**src/rtl/riscv_alu_issue_if.sv**
```systemverilog
// rtl/riscv_alu_issue_if.sv - decode-side and ALU-side handshake bundle for riscv_alu_issue
interface riscv_alu_issue_if #(
  parameter int XLEN = 32
);
  logic            in_valid;
  logic            in_ready;
  logic [31:0]     in_instr;
  logic [XLEN-1:0] in_pc;
  logic [XLEN-1:0] in_rs1_data;
  logic [XLEN-1:0] in_rs2_data;
  logic            out_valid;
  logic            out_ready;
  logic [XLEN-1:0] out_srca;
  logic [XLEN-1:0] out_srcb;
  logic            out_ainv;
  logic            out_binv;
  logic [2:0]      out_alusel;
  logic [4:0]      out_rd;
  logic            out_illegal;

  modport slave (
    input  in_valid, in_instr, in_pc, in_rs1_data, in_rs2_data, out_ready,
    output in_ready, out_valid, out_srca, out_srcb, out_ainv, out_binv,
           out_alusel, out_rd, out_illegal
  );

  modport master (
    output in_valid, in_instr, in_pc, in_rs1_data, in_rs2_data, out_ready,
    input  in_ready, out_valid, out_srca, out_srcb, out_ainv, out_binv,
           out_alusel, out_rd, out_illegal
  );
endinterface

```
**src/rtl/riscv_alu_issue.sv**
```systemverilog
// rtl/riscv_alu_issue.sv - RV32I ALU issue stage: decode, operand build, 2-entry skid buffer
// Optional writeback forwarding enabled by defining ALU_ISSUE_FWD_EN.
module riscv_alu_issue #(
  parameter int XLEN = 32
) (
  input  logic            clk,
  input  logic            rst_n,
  input  logic            flush,
`ifdef ALU_ISSUE_FWD_EN
  input  logic            wb_valid,
  input  logic [4:0]      wb_rd,
  input  logic [XLEN-1:0] wb_data,
`endif
  riscv_alu_issue_if.slave bus
);

  localparam logic [6:0] OPC_OP     = 7'b0110011;
  localparam logic [6:0] OPC_OP_IMM = 7'b0010011;
  localparam logic [6:0] OPC_LUI    = 7'b0110111;
  localparam logic [6:0] OPC_AUIPC  = 7'b0010111;
  localparam logic [6:0] F7_ALT     = 7'b0100000;

  typedef struct packed {
    logic [XLEN-1:0] srca;
    logic [XLEN-1:0] srcb;
    logic [4:0]      code;
    logic [4:0]      rd;
    logic            illegal;
  } beat_t;

  typedef enum logic [1:0] {EMPTY, ONE, TWO} state_t;

  state_t state;
  beat_t  head_q, skid_q, dec;
  logic   in_ready_q, out_valid_q;

  logic [6:0]      opcode, funct7;
  logic [2:0]      funct3;
  logic [4:0]      rd, rs1, rs2;
  logic [XLEN-1:0] rs1_val, rs2_val, imm_i, imm_u, a, b;
  logic [4:0]      code;
  logic            legal, is_shift, is_slt;

  assign opcode = bus.in_instr[6:0];
  assign rd     = bus.in_instr[11:7];
  assign funct3 = bus.in_instr[14:12];
  assign rs1    = bus.in_instr[19:15];
  assign rs2    = bus.in_instr[24:20];
  assign funct7 = bus.in_instr[31:25];
  assign imm_i  = {{(XLEN-12){bus.in_instr[31]}}, bus.in_instr[31:20]};
  assign imm_u  = {bus.in_instr[31:12], 12'b0};

`ifdef ALU_ISSUE_FWD_EN
  assign rs1_val = (wb_valid && wb_rd != 5'd0 && wb_rd == rs1) ? wb_data : bus.in_rs1_data;
  assign rs2_val = (wb_valid && wb_rd != 5'd0 && wb_rd == rs2) ? wb_data : bus.in_rs2_data;
`else
  assign rs1_val = bus.in_rs1_data;
  assign rs2_val = bus.in_rs2_data;
`endif

  function automatic logic [4:0] f3_code(input logic [2:0] f3, input logic alt);
    case (f3)
      3'b000:         f3_code = alt ? 5'b01010 : 5'b00010;
      3'b001:         f3_code = 5'b00110;
      3'b010, 3'b011: f3_code = 5'b01011;
      3'b100:         f3_code = 5'b00100;
      3'b101:         f3_code = alt ? 5'b00101 : 5'b00111;
      3'b110:         f3_code = 5'b00001;
      default:        f3_code = 5'b00000;
    endcase
  endfunction

  always_comb begin
    legal    = 1'b0;
    code     = 5'b00000;
    a        = '0;
    b        = '0;
    is_shift = 1'b0;
    is_slt   = 1'b0;
    case (opcode)
      OPC_OP: begin
        legal    = (funct7 == 7'd0) ||
                   (funct7 == F7_ALT && (funct3 == 3'b000 || funct3 == 3'b101));
        code     = f3_code(funct3, funct7[5]);
        a        = rs1_val;
        b        = rs2_val;
        is_shift = (funct3 == 3'b001) || (funct3 == 3'b101);
        is_slt   = (funct3 == 3'b010);
      end
      OPC_OP_IMM: begin
        // funct7 only matters for shifts; ADDI never becomes SUB
        if (funct3 == 3'b001)      legal = (funct7 == 7'd0);
        else if (funct3 == 3'b101) legal = (funct7 == 7'd0) || (funct7 == F7_ALT);
        else                       legal = 1'b1;
        code     = f3_code(funct3, (funct3 == 3'b101) && funct7[5]);
        a        = rs1_val;
        b        = imm_i;
        is_shift = (funct3 == 3'b001) || (funct3 == 3'b101);
        is_slt   = (funct3 == 3'b010);
      end
      OPC_LUI: begin
        legal = 1'b1;
        code  = 5'b00010;
        b     = imm_u;
      end
      OPC_AUIPC: begin
        legal = 1'b1;
        code  = 5'b00010;
        a     = bus.in_pc;
        b     = imm_u;
      end
      default: legal = 1'b0;
    endcase

    // ALU shifts by all of SrcB, so keep only the shamt field
    if (is_shift) b = {{(XLEN-5){1'b0}}, b[4:0]};
    // flipping sign bits maps signed order onto the ALU's unsigned compare
    if (is_slt) begin
      a[XLEN-1] = ~a[XLEN-1];
      b[XLEN-1] = ~b[XLEN-1];
    end

    if (legal) dec = '{srca: a, srcb: b, code: code, rd: rd, illegal: 1'b0};
    else       dec = '{srca: '0, srcb: '0, code: 5'b00000, rd: rd, illegal: 1'b1};
  end

  logic accept, consume;
  assign accept  = bus.in_valid && in_ready_q;
  assign consume = out_valid_q && bus.out_ready;

  always_ff @(posedge clk) begin
    if (!rst_n) begin
      state       <= EMPTY;
      head_q      <= '0;
      skid_q      <= '0;
      in_ready_q  <= 1'b1;
      out_valid_q <= 1'b0;
    end else if (flush) begin
      state       <= EMPTY;
      in_ready_q  <= 1'b1;
      out_valid_q <= 1'b0;
    end else begin
      case (state)
        EMPTY: if (accept) begin
          head_q      <= dec;
          state       <= ONE;
          out_valid_q <= 1'b1;
        end
        ONE: begin
          if (accept && !consume) begin
            skid_q     <= dec;
            state      <= TWO;
            in_ready_q <= 1'b0;
          end else if (consume && !accept) begin
            state       <= EMPTY;
            out_valid_q <= 1'b0;
          end else if (accept && consume) begin
            head_q <= dec;
          end
        end
        TWO: if (consume) begin
          head_q     <= skid_q;
          state      <= ONE;
          in_ready_q <= 1'b1;
        end
        default: begin
          state       <= EMPTY;
          in_ready_q  <= 1'b1;
          out_valid_q <= 1'b0;
        end
      endcase
    end
  end

  assign bus.in_ready    = in_ready_q;
  assign bus.out_valid   = out_valid_q;
  assign bus.out_srca    = head_q.srca;
  assign bus.out_srcb    = head_q.srcb;
  assign bus.out_ainv    = head_q.code[4];
  assign bus.out_binv    = head_q.code[3];
  assign bus.out_alusel  = head_q.code[2:0];
  assign bus.out_rd      = head_q.rd;
  assign bus.out_illegal = head_q.illegal;

endmodule
```
**src/flat_wrapper.sv**
```systemverilog
// flat-port wrapper written by rule: the top's interface ports become plain ports
module riscv_alu_issue_flat 
#(
  parameter int XLEN = 32
)
  (clk, rst_n, flush, bus_in_valid, bus_in_instr, bus_in_pc, bus_in_rs1_data, bus_in_rs2_data, bus_out_ready, bus_in_ready, bus_out_valid, bus_out_srca, bus_out_srcb, bus_out_ainv, bus_out_binv, bus_out_alusel, bus_out_rd, bus_out_illegal);
  riscv_alu_issue_if #(.XLEN(XLEN)) bus_i ();
  input  logic clk;
  input  logic rst_n;
  input  logic flush;
  input wire logic [$bits(bus_i.in_valid)-1:0] bus_in_valid;
  input wire logic [$bits(bus_i.in_instr)-1:0] bus_in_instr;
  input wire logic [$bits(bus_i.in_pc)-1:0] bus_in_pc;
  input wire logic [$bits(bus_i.in_rs1_data)-1:0] bus_in_rs1_data;
  input wire logic [$bits(bus_i.in_rs2_data)-1:0] bus_in_rs2_data;
  input wire logic [$bits(bus_i.out_ready)-1:0] bus_out_ready;
  output wire logic [$bits(bus_i.in_ready)-1:0] bus_in_ready;
  output wire logic [$bits(bus_i.out_valid)-1:0] bus_out_valid;
  output wire logic [$bits(bus_i.out_srca)-1:0] bus_out_srca;
  output wire logic [$bits(bus_i.out_srcb)-1:0] bus_out_srcb;
  output wire logic [$bits(bus_i.out_ainv)-1:0] bus_out_ainv;
  output wire logic [$bits(bus_i.out_binv)-1:0] bus_out_binv;
  output wire logic [$bits(bus_i.out_alusel)-1:0] bus_out_alusel;
  output wire logic [$bits(bus_i.out_rd)-1:0] bus_out_rd;
  output wire logic [$bits(bus_i.out_illegal)-1:0] bus_out_illegal;
  assign bus_i.in_valid = bus_in_valid;
  assign bus_i.in_instr = bus_in_instr;
  assign bus_i.in_pc = bus_in_pc;
  assign bus_i.in_rs1_data = bus_in_rs1_data;
  assign bus_i.in_rs2_data = bus_in_rs2_data;
  assign bus_i.out_ready = bus_out_ready;
  assign bus_in_ready = bus_i.in_ready;
  assign bus_out_valid = bus_i.out_valid;
  assign bus_out_srca = bus_i.out_srca;
  assign bus_out_srcb = bus_i.out_srcb;
  assign bus_out_ainv = bus_i.out_ainv;
  assign bus_out_binv = bus_i.out_binv;
  assign bus_out_alusel = bus_i.out_alusel;
  assign bus_out_rd = bus_i.out_rd;
  assign bus_out_illegal = bus_i.out_illegal;
  riscv_alu_issue #(.XLEN(XLEN)) u_core (.clk(clk), .rst_n(rst_n), .flush(flush), .bus(bus_i));
endmodule
```
**config.mk**
```make
export PLATFORM = ihp-sg13g2
export DESIGN_NAME = riscv_alu_issue_flat
export DESIGN_NICKNAME = d
export VERILOG_FILES = /design/src/rtl/riscv_alu_issue_if.sv /design/src/rtl/riscv_alu_issue.sv /design/src/flat_wrapper.sv
export SDC_FILE = /design/constraint.sdc
export NUM_CORES = 1
export LEC_CHECK = 0
export BUFFER_PORTS_ARGS = -buffer_cell sg13g2_buf_4
export CORE_AREA = 30 30 231 234
export DETAILED_ROUTE_END_ITERATION = 16
export DIE_AREA = 0 0 261 264
export SYNTH_ARGS = -nofsm -noshare
export SYNTH_HDL_FRONTEND = slang
export SYNTH_SLANG_ARGS = --single-unit
```
**constraint.sdc**
```tcl
create_clock -name clk -period 1.5 [get_ports clk]
set_input_delay 0.075 -clock clk [delete_from_list [all_inputs] [get_ports clk]]
set_output_delay 0.075 -clock clk [all_outputs]
set_load 0.02 [all_outputs]
```
==> results of run 1 <==
==> worst min-delay path: stages <==
cell and delay [ns]:
buf_4 0.06, a22oi_1 0.13, a21oi_1 0.09
==> kinds of logic after synthesis <==
logic type,Yosys count,share of synthesized area
other,2,0.00102
buffers and inverters,124,0.0956
DFF,152,0.522
xor gates and xnor gates,4,0.00407
and+or+nand+nor,188,0.110
muxes,10,0.0127
AOI/OAI and AO/OA,349,0.255
==> per-layer routing <==
layer / wire length [um] / track usage / vias to the layer above
Metal1: - / - / 4081
Metal2: 20500 / 0.177 / 3545
Metal3: 19600 / 0.134 / 123
Metal4: 653 / 0.000564 / 0
Metal5: 0 / 0 / -
==> cell usage in the layout (no fill, tap or decap), drive strengths merged, types with 21 or more instances in the layout <==
cell         count
nand2           46
buf            394
a21oi           86
a221oi          62
dlygate4sd3     76
dfrbpq         152
nor2            77
o21ai          133
tiehi          152
inv             46
nand3           21
a22oi           66
==> area by class of cell <==
| class | instances | area, sq um |
|---|---|---|
| fill | 2233 | 18900 |
| timing repair buffer | 421 | 5520 |
| clock buffer | 49 | 1500 |
| sequential | 152 | 7450 |
| inverter | 38 | 209 |
| clock inverter | 8 | 43.5 |
| multi-input combinational | 551 | 5460 |
| tie | 153 | 1110 |
==> where the power goes <==
part	total [W]	internal, W	switching, W
Clock	0.00463	0.00318	0.00145
Sequential	0.00574	0.00568	0.0000584
Combinational	0.00104	0.000518	0.000523
==> stage by stage <==
step	util	hold WS, ns	area (sq um)	total power, W	std cells
floorplan	-	0.181	15400	0.00622	980
global placement	0.459	0.254	18400	0.00672	1233
detailed placement	0.459	0.257	18400	0.00673	1234
CTS	0.528	0.00396	21200	0.0114	1367
global route	0.530	0.00789	21300	0.0117	1372
finish	0.530	0.0193	21300	0.0114	1372
==> registers in the layout, summed over array words and instances (netlist names) <==
register                count
u_core.state                2
u_core.bus.out_valid        1
u_core.bus.out_srca        32
u_core.bus.out_illegal      1
u_core.bus.in_ready         1
u_core.skid_q              74
u_core.bus.out_binv         1
u_core.bus.out_rd           5
u_core.bus.out_alusel       3
u_core.bus.out_srcb        32
==> cells in the mapped netlist, types with 14 or more instances <==
cell	instances	area, sq um
dfrbpq_1	152	7450
o21ai_1	133	1210
a21oi_1	85	771
nor2_1	75	544
a22oi_1	66	716
a221oi_1	62	900
nand2_1	46	334
buf_1	43	312
inv_1	37	201
nand3_1	21	191
buf_8	19	448
buf_2	14	127
==> worst min path at each step <==
stage	start	endpoint	slack [ns]	cells after the start
5_1_grt	bus_in_instr[15]	u_core.skid_q[26]	0.008	5
3_3_place_gp	bus_in_instr[10]	u_core.skid_q[4]	0.25	3
3_5_place_dp	bus_in_instr[10]	u_core.skid_q[4]	0.26	3
6_report	bus_in_pc[20]	u_core.skid_q[63]	0.02	3
2_1_floorplan	bus_in_instr[7]	u_core.skid_q[1]	0.18	2
4_1_cts	bus_in_instr[15]	u_core.skid_q[26]	0.004	5
==> timing repair <==
action,4_1_cts,5_1_grt
setup endpoints to repair,0,33
setup buffers,0,5
hold buffers,76,0
hold endpoints to repair,74,0
resized for setup,0,7
==> flow_summary.toml, run 1 <==
[setup_path]
crit_start = "bus_in_instr[26]"
ff2ff_path_depth = 7
crit_chain = "buf_4, nor4_2, buf_2, nand2_1, a221oi_1, buf_4, buf_8, buf_8, a22oi_1, dlygate4sd3_1, a221oi_1"
cp.required_ns = 1.72
crit_slowest_cell = "dlygate4sd3_1"
critPathLaunchType = "input pin"
r2r_slack_ns = 0.11
reg2reg_to = "u_core.skid_q[42]"
cp_num_cells = 11
worst-setup-path-type = "input pin to flip-flop"
crit_buf_inv = 6
critPathArrivalTime_ns = 1.64
critPathTopFamily = "buffers and inverters"
r2r-start = "u_core.bus.in_ready"
crit_fanout = 8
crit_end = "u_core.bus.out_srca[5]"
crit_path_max_incr_delay_ns = 0.42
critPathCaptureType = "flip-flop"

[power_and_ir_drop]
power_density_mw_per_mm2 = 536
p_leak_nw = 1350
peakVddDrop_v = 0.0114

[die]
die_h_um = 264
core-area_sq_mm = 0.0402
fp-row-count = 53
die_w_um = 261
start_util = 0.355
tapCellCount = 0
dieArea_sq_mm = 0.0689
io_pins = 210

[synth]
yosysWarnings = 1
ys_types = 35
avgSynthCellArea_sq_um = 17.2
synth-seq-area-share = 0.522
synthCells = 829
ys_ff_latch = 152
netlist_area_sq_mm = 0.0143
dominantRegCellSynth = "dfrbpq_1"

[place]
place_congestion = 0.601
numPortBuffers = 208
dp_slack_ns = 0.0185
dp.final_hpwl_mm = 32.2

[cts]
cts_tree = "done"
clockBufferDepth = 3
cts_buffers = 49
clk_pin_slew_ns = 0.03
cts_sinks = 152
htree_levels = 5
cts_root_buffer = "buf_8"
insertion_delay_ns = 0.37

[global_route]
grt_first_pass_wirelength_mm = 59.9
overflow = 0
grt_pass1_vias = 8224
grt_usage = 0.0769
grt_max_degree = 17
antenna_found_initial = 0

[sta]
layout_setup_ws_ns = 0.0750
drv_fanout = 1
fmax_mhz = 702
finalHoldViolCount = 0
rsz0062_at_grt = "true"
tightestPinTransition_ns = 0.379
tns_ns = 0
max-slew-margin-rel = 0.849
setup_violations = 0
period_share = 0.950
period_needed_ns = 1.43
drv_slew = 0
skew_ns = 0.00490

[drt]
ant_nets = 0
vias = 7749
route.detailed.wl_per_inst_um = 29.7
drt_wl_total_mm = 40.7
remaining_drc_errors = 0
drt-initial-drc-count = 461
via_per_inst = 5.65
first_pass_iters = 4

[cells_and_area]
nets = 1499
drive_above_1_share = 0.219
antennaDiodeCount = 0
synthToLayoutAreaGrowth_pct = 49.2

[status]
status = "finished with violations"
violations = "fanout limit"

[run]
maxCapViolCount = 0

[worst_hold_path]
hold_path.class = "input pin to flip-flop"
(Power assumes the default switching activity.)
==> run 2, diff against run 1 <==
ABC_AREA = 1   (was default)
CORE_AREA = 30 30 238 241   (was 30 30 231 234)
CTS_BUF_LIST = sg13g2_buf_8   (was default)
DIE_AREA = 0 0 268 271   (was 0 0 261 264)
==> run 2 against run 1 <==
Net effect:
- the run still ends with fanout limit unresolved
- clock power shrank 20%
- register-to-register slack gained 0.03 ns
- power decreased by 8.0%
- critical path depth is the same
- hold slack improved by 0.010 ns
- area after synthesis up 7.6%
- first-iteration DRC count grew 24%
==> flow_summary.toml, run 2 <==
[cts]
cts_tree = "done"
insertion_delay_ns = 0.31
htree_levels = 5
cts_setup_buffers = 0
clockBufferDepth = 3
cts_sinks = 152
cts_buffers = 49
cts_root_buffer = "buf_8"
clk_pin_slew_ns = 0.03

[worst_hold_path]
holdCritStartpoint = "bus_in_rs1_data[29]"
whs_path_depth = 5
hold_end = "u_core.bus.out_srca[29]"
hold_path.class = "input pin to flip-flop"

[drt]
route.detailed.wl_per_inst_um = 27.8
first_pass_iters = 4
drt-initial-drc-count = 570
vias = 8260
wl_metal4_um = 720
highest_layer = "Metal5"
ant_nets = 0
drt_wl_total_mm = 41.8
remaining_drc_errors = 0
metal2_length_mm = 22.9
wl_metal3_mm = 18.1
via_per_inst = 5.49

[die]
dieArea_sq_mm = 0.0726
core-area_sq_mm = 0.0431
die_w_um = 268
die_h_um = 271
tapCellCount = 0
io_pins = 210
start_util = 0.356
fp-row-count = 55

[cells_and_area]
regMostFlops = "u_core.skid_q"
nets = 1632
drive_above_1_share = 0.292
most-common-layout-cells = "buf_4 (222), a21oi_1 (182), o21ai_1 (180)"
largest_register_ffs = 74
layout_commonest_cell = "buf_4"
antennaDiodeCount = 0
synthToLayoutAreaGrowth_pct = 38.9

[sta]
fin_hold_ws_ns = 0.0298
skew_ns = 0.0105
fmax_mhz = 738
period_share = 0.904
drv_slew = 0
finalHoldViolCount = 0
setup_violations = 0
drv_fanout = 1
max-slew-margin-rel = 0.898
period_needed_ns = 1.36
tightestPinTransition_ns = 0.255

[synth]
synth_top_area_frac = 0.485
dominantRegCellSynth = "dfrbpq_1"
synth-seq-area-share = 0.485
synthCells = 1016
yosysMostFrequentCell = "a21oi_1"
ys_ff_latch = 152
synth_top_area_cell = "dfrbpq_1"
synth_commonest_cells = "a21oi_1 (182), o21ai_1 (180), dfrbpq_1 (152)"
yosysWarnings = 1
ys_types = 27
synth_top_cells_by_area = "dfrbpq_1 (48%), a21oi_1 (11%), o21ai_1 (11%)"
avgSynthCellArea_sq_um = 15.1
netlist_area_sq_mm = 0.0154

[status]
status = "finished with violations"
violations = "fanout limit"

[setup_path]
critPathLaunchType = "flip-flop"
cp.required_ns = 1.68
critPathCaptureType = "flip-flop"
critPathArrivalTime_ns = 1.53
critPathTopFamily = "simple AND/OR/NAND/NOR gates"
crit_chain = "nand2_2, nor2_2, nor2_1, o21ai_1, nand2_1, or2_2, inv_4, buf_2, buf_2, o21ai_1, a21oi_1"
crit_slowest_cell = "dfrbpq_1"
crit_path_max_incr_delay_ns = 0.20
worst-setup-path-type = "flip-flop to flip-flop"
ff2ff_path_depth = 11
r2r_slack_ns = 0.14
r2r-start = "u_core.bus.in_ready"
crit_fanout = 8
reg2reg_to = "u_core.bus.out_srcb[4]"
crit_buf_inv = 3

[power_and_ir_drop]
peakVddDrop_v = 0.0136
power_density_mw_per_mm2 = 492
p_leak_nw = 1500
finalPower_w = 0.0105

[global_route]
grt_first_pass_wirelength_mm = 63.1
grt_pass1_vias = 8745
antenna_found_initial = 0
grt_max_degree = 17
grt_usage = 0.0763
overflow = 0

[run]
maxCapViolCount = 0

[place]
dp.final_hpwl_mm = 34.4
numPortBuffers = 208
place_congestion = 0.553
## run 2: changes by cell type after synthesis, moves of 10 or more
cell      change
nand2_2      +42
nor2_2       +22
buf_1        -15
inv_1        +62
mux2_1       -10
a21oi_1      +97
o21ai_1      +47
buf_2        +18
nor2_1       -36
a22oi_1      -60
nand2_1      +57
a221oi_1     -43
a21oi_2      +39
## run 2: cell type report
cell class,instances,area (sq um)
Clock buffer,49,1160
Tie cell,153,1110
Fill cell,2560,21800
Timing Repair Buffer,365,4660
Multi-Input combinational cell,671,6310
Sequential cell,152,7450
Clock inverter,8,43.5
Inverter,107,608
## run 2: routing by layer
layer,global-route usage,vias up
Metal4,0,3
Metal2,0.193,3755
Metal3,0.120,140
Metal1,-,4362
Metal5,0,-
## run 2: worst min-delay path, delay by kind of cell
kind,cells,cell delay [ns]
buf+inv,1,0.06
simple gates,3,0.12
compound gates,1,0.05
## run 2: logic make-up (layout without fill, tap and decap cells)
kind of cell,after synthesis,in the layout,synth area share
other cells,2,153,0.000945
simple gates,244,244,0.137
buf+inv,191,529,0.104
flops,152,152,0.485
compound gates,427,427,0.274
## run 2: how the worst max path moves through the flow
stage / start / to / depth (start not counted)
final: u_core.bus.in_ready / u_core.bus.out_srcb[4] / 11
after CTS: u_core.state[0] / u_core.skid_q[16] / 10
after global routing: u_core.bus.in_ready / u_core.bus.out_srca[26] / 11
after floorplan: u_core.bus.in_ready / u_core.bus.out_srcb[10] / 12
after global placement: u_core.bus.in_ready / u_core.bus.out_srcb[13] / 10
after detailed placement: u_core.state[0] / u_core.skid_q[73] / 10
## run 2: power by group
part | internal, W | switching [W]
logic | 0.000466 | 0.000519
clock network | 0.00240 | 0.00128
registers | 0.00574 | 0.0000807
## run 2: stage by stage
| stage | setup WS, ns | instances | TNS [ns] | instance area, sq um | utilization |
|---|---|---|---|---|---|
| floorplan | 0.335 | 1167 | 0 | 16500 | - |
| global placement | 0.111 | 1441 | 0 | 20000 | 0.464 |
| detailed placement | 0.0502 | 1442 | 0 | 20000 | 0.464 |
| CTS | 0.0159 | 1504 | 0 | 21300 | 0.494 |
| global route | -0.00196 | 1505 | -0.00196 | 21300 | 0.495 |
| finish | 0.145 | 1505 | 0 | 21300 | 0.495 |
## run 2: repair_timing
item	CTS	global route
endpoints found under the setup margin	0	54
hold buffers	5	1
hold endpoints to repair	9	2
gates resized for setup	0	10
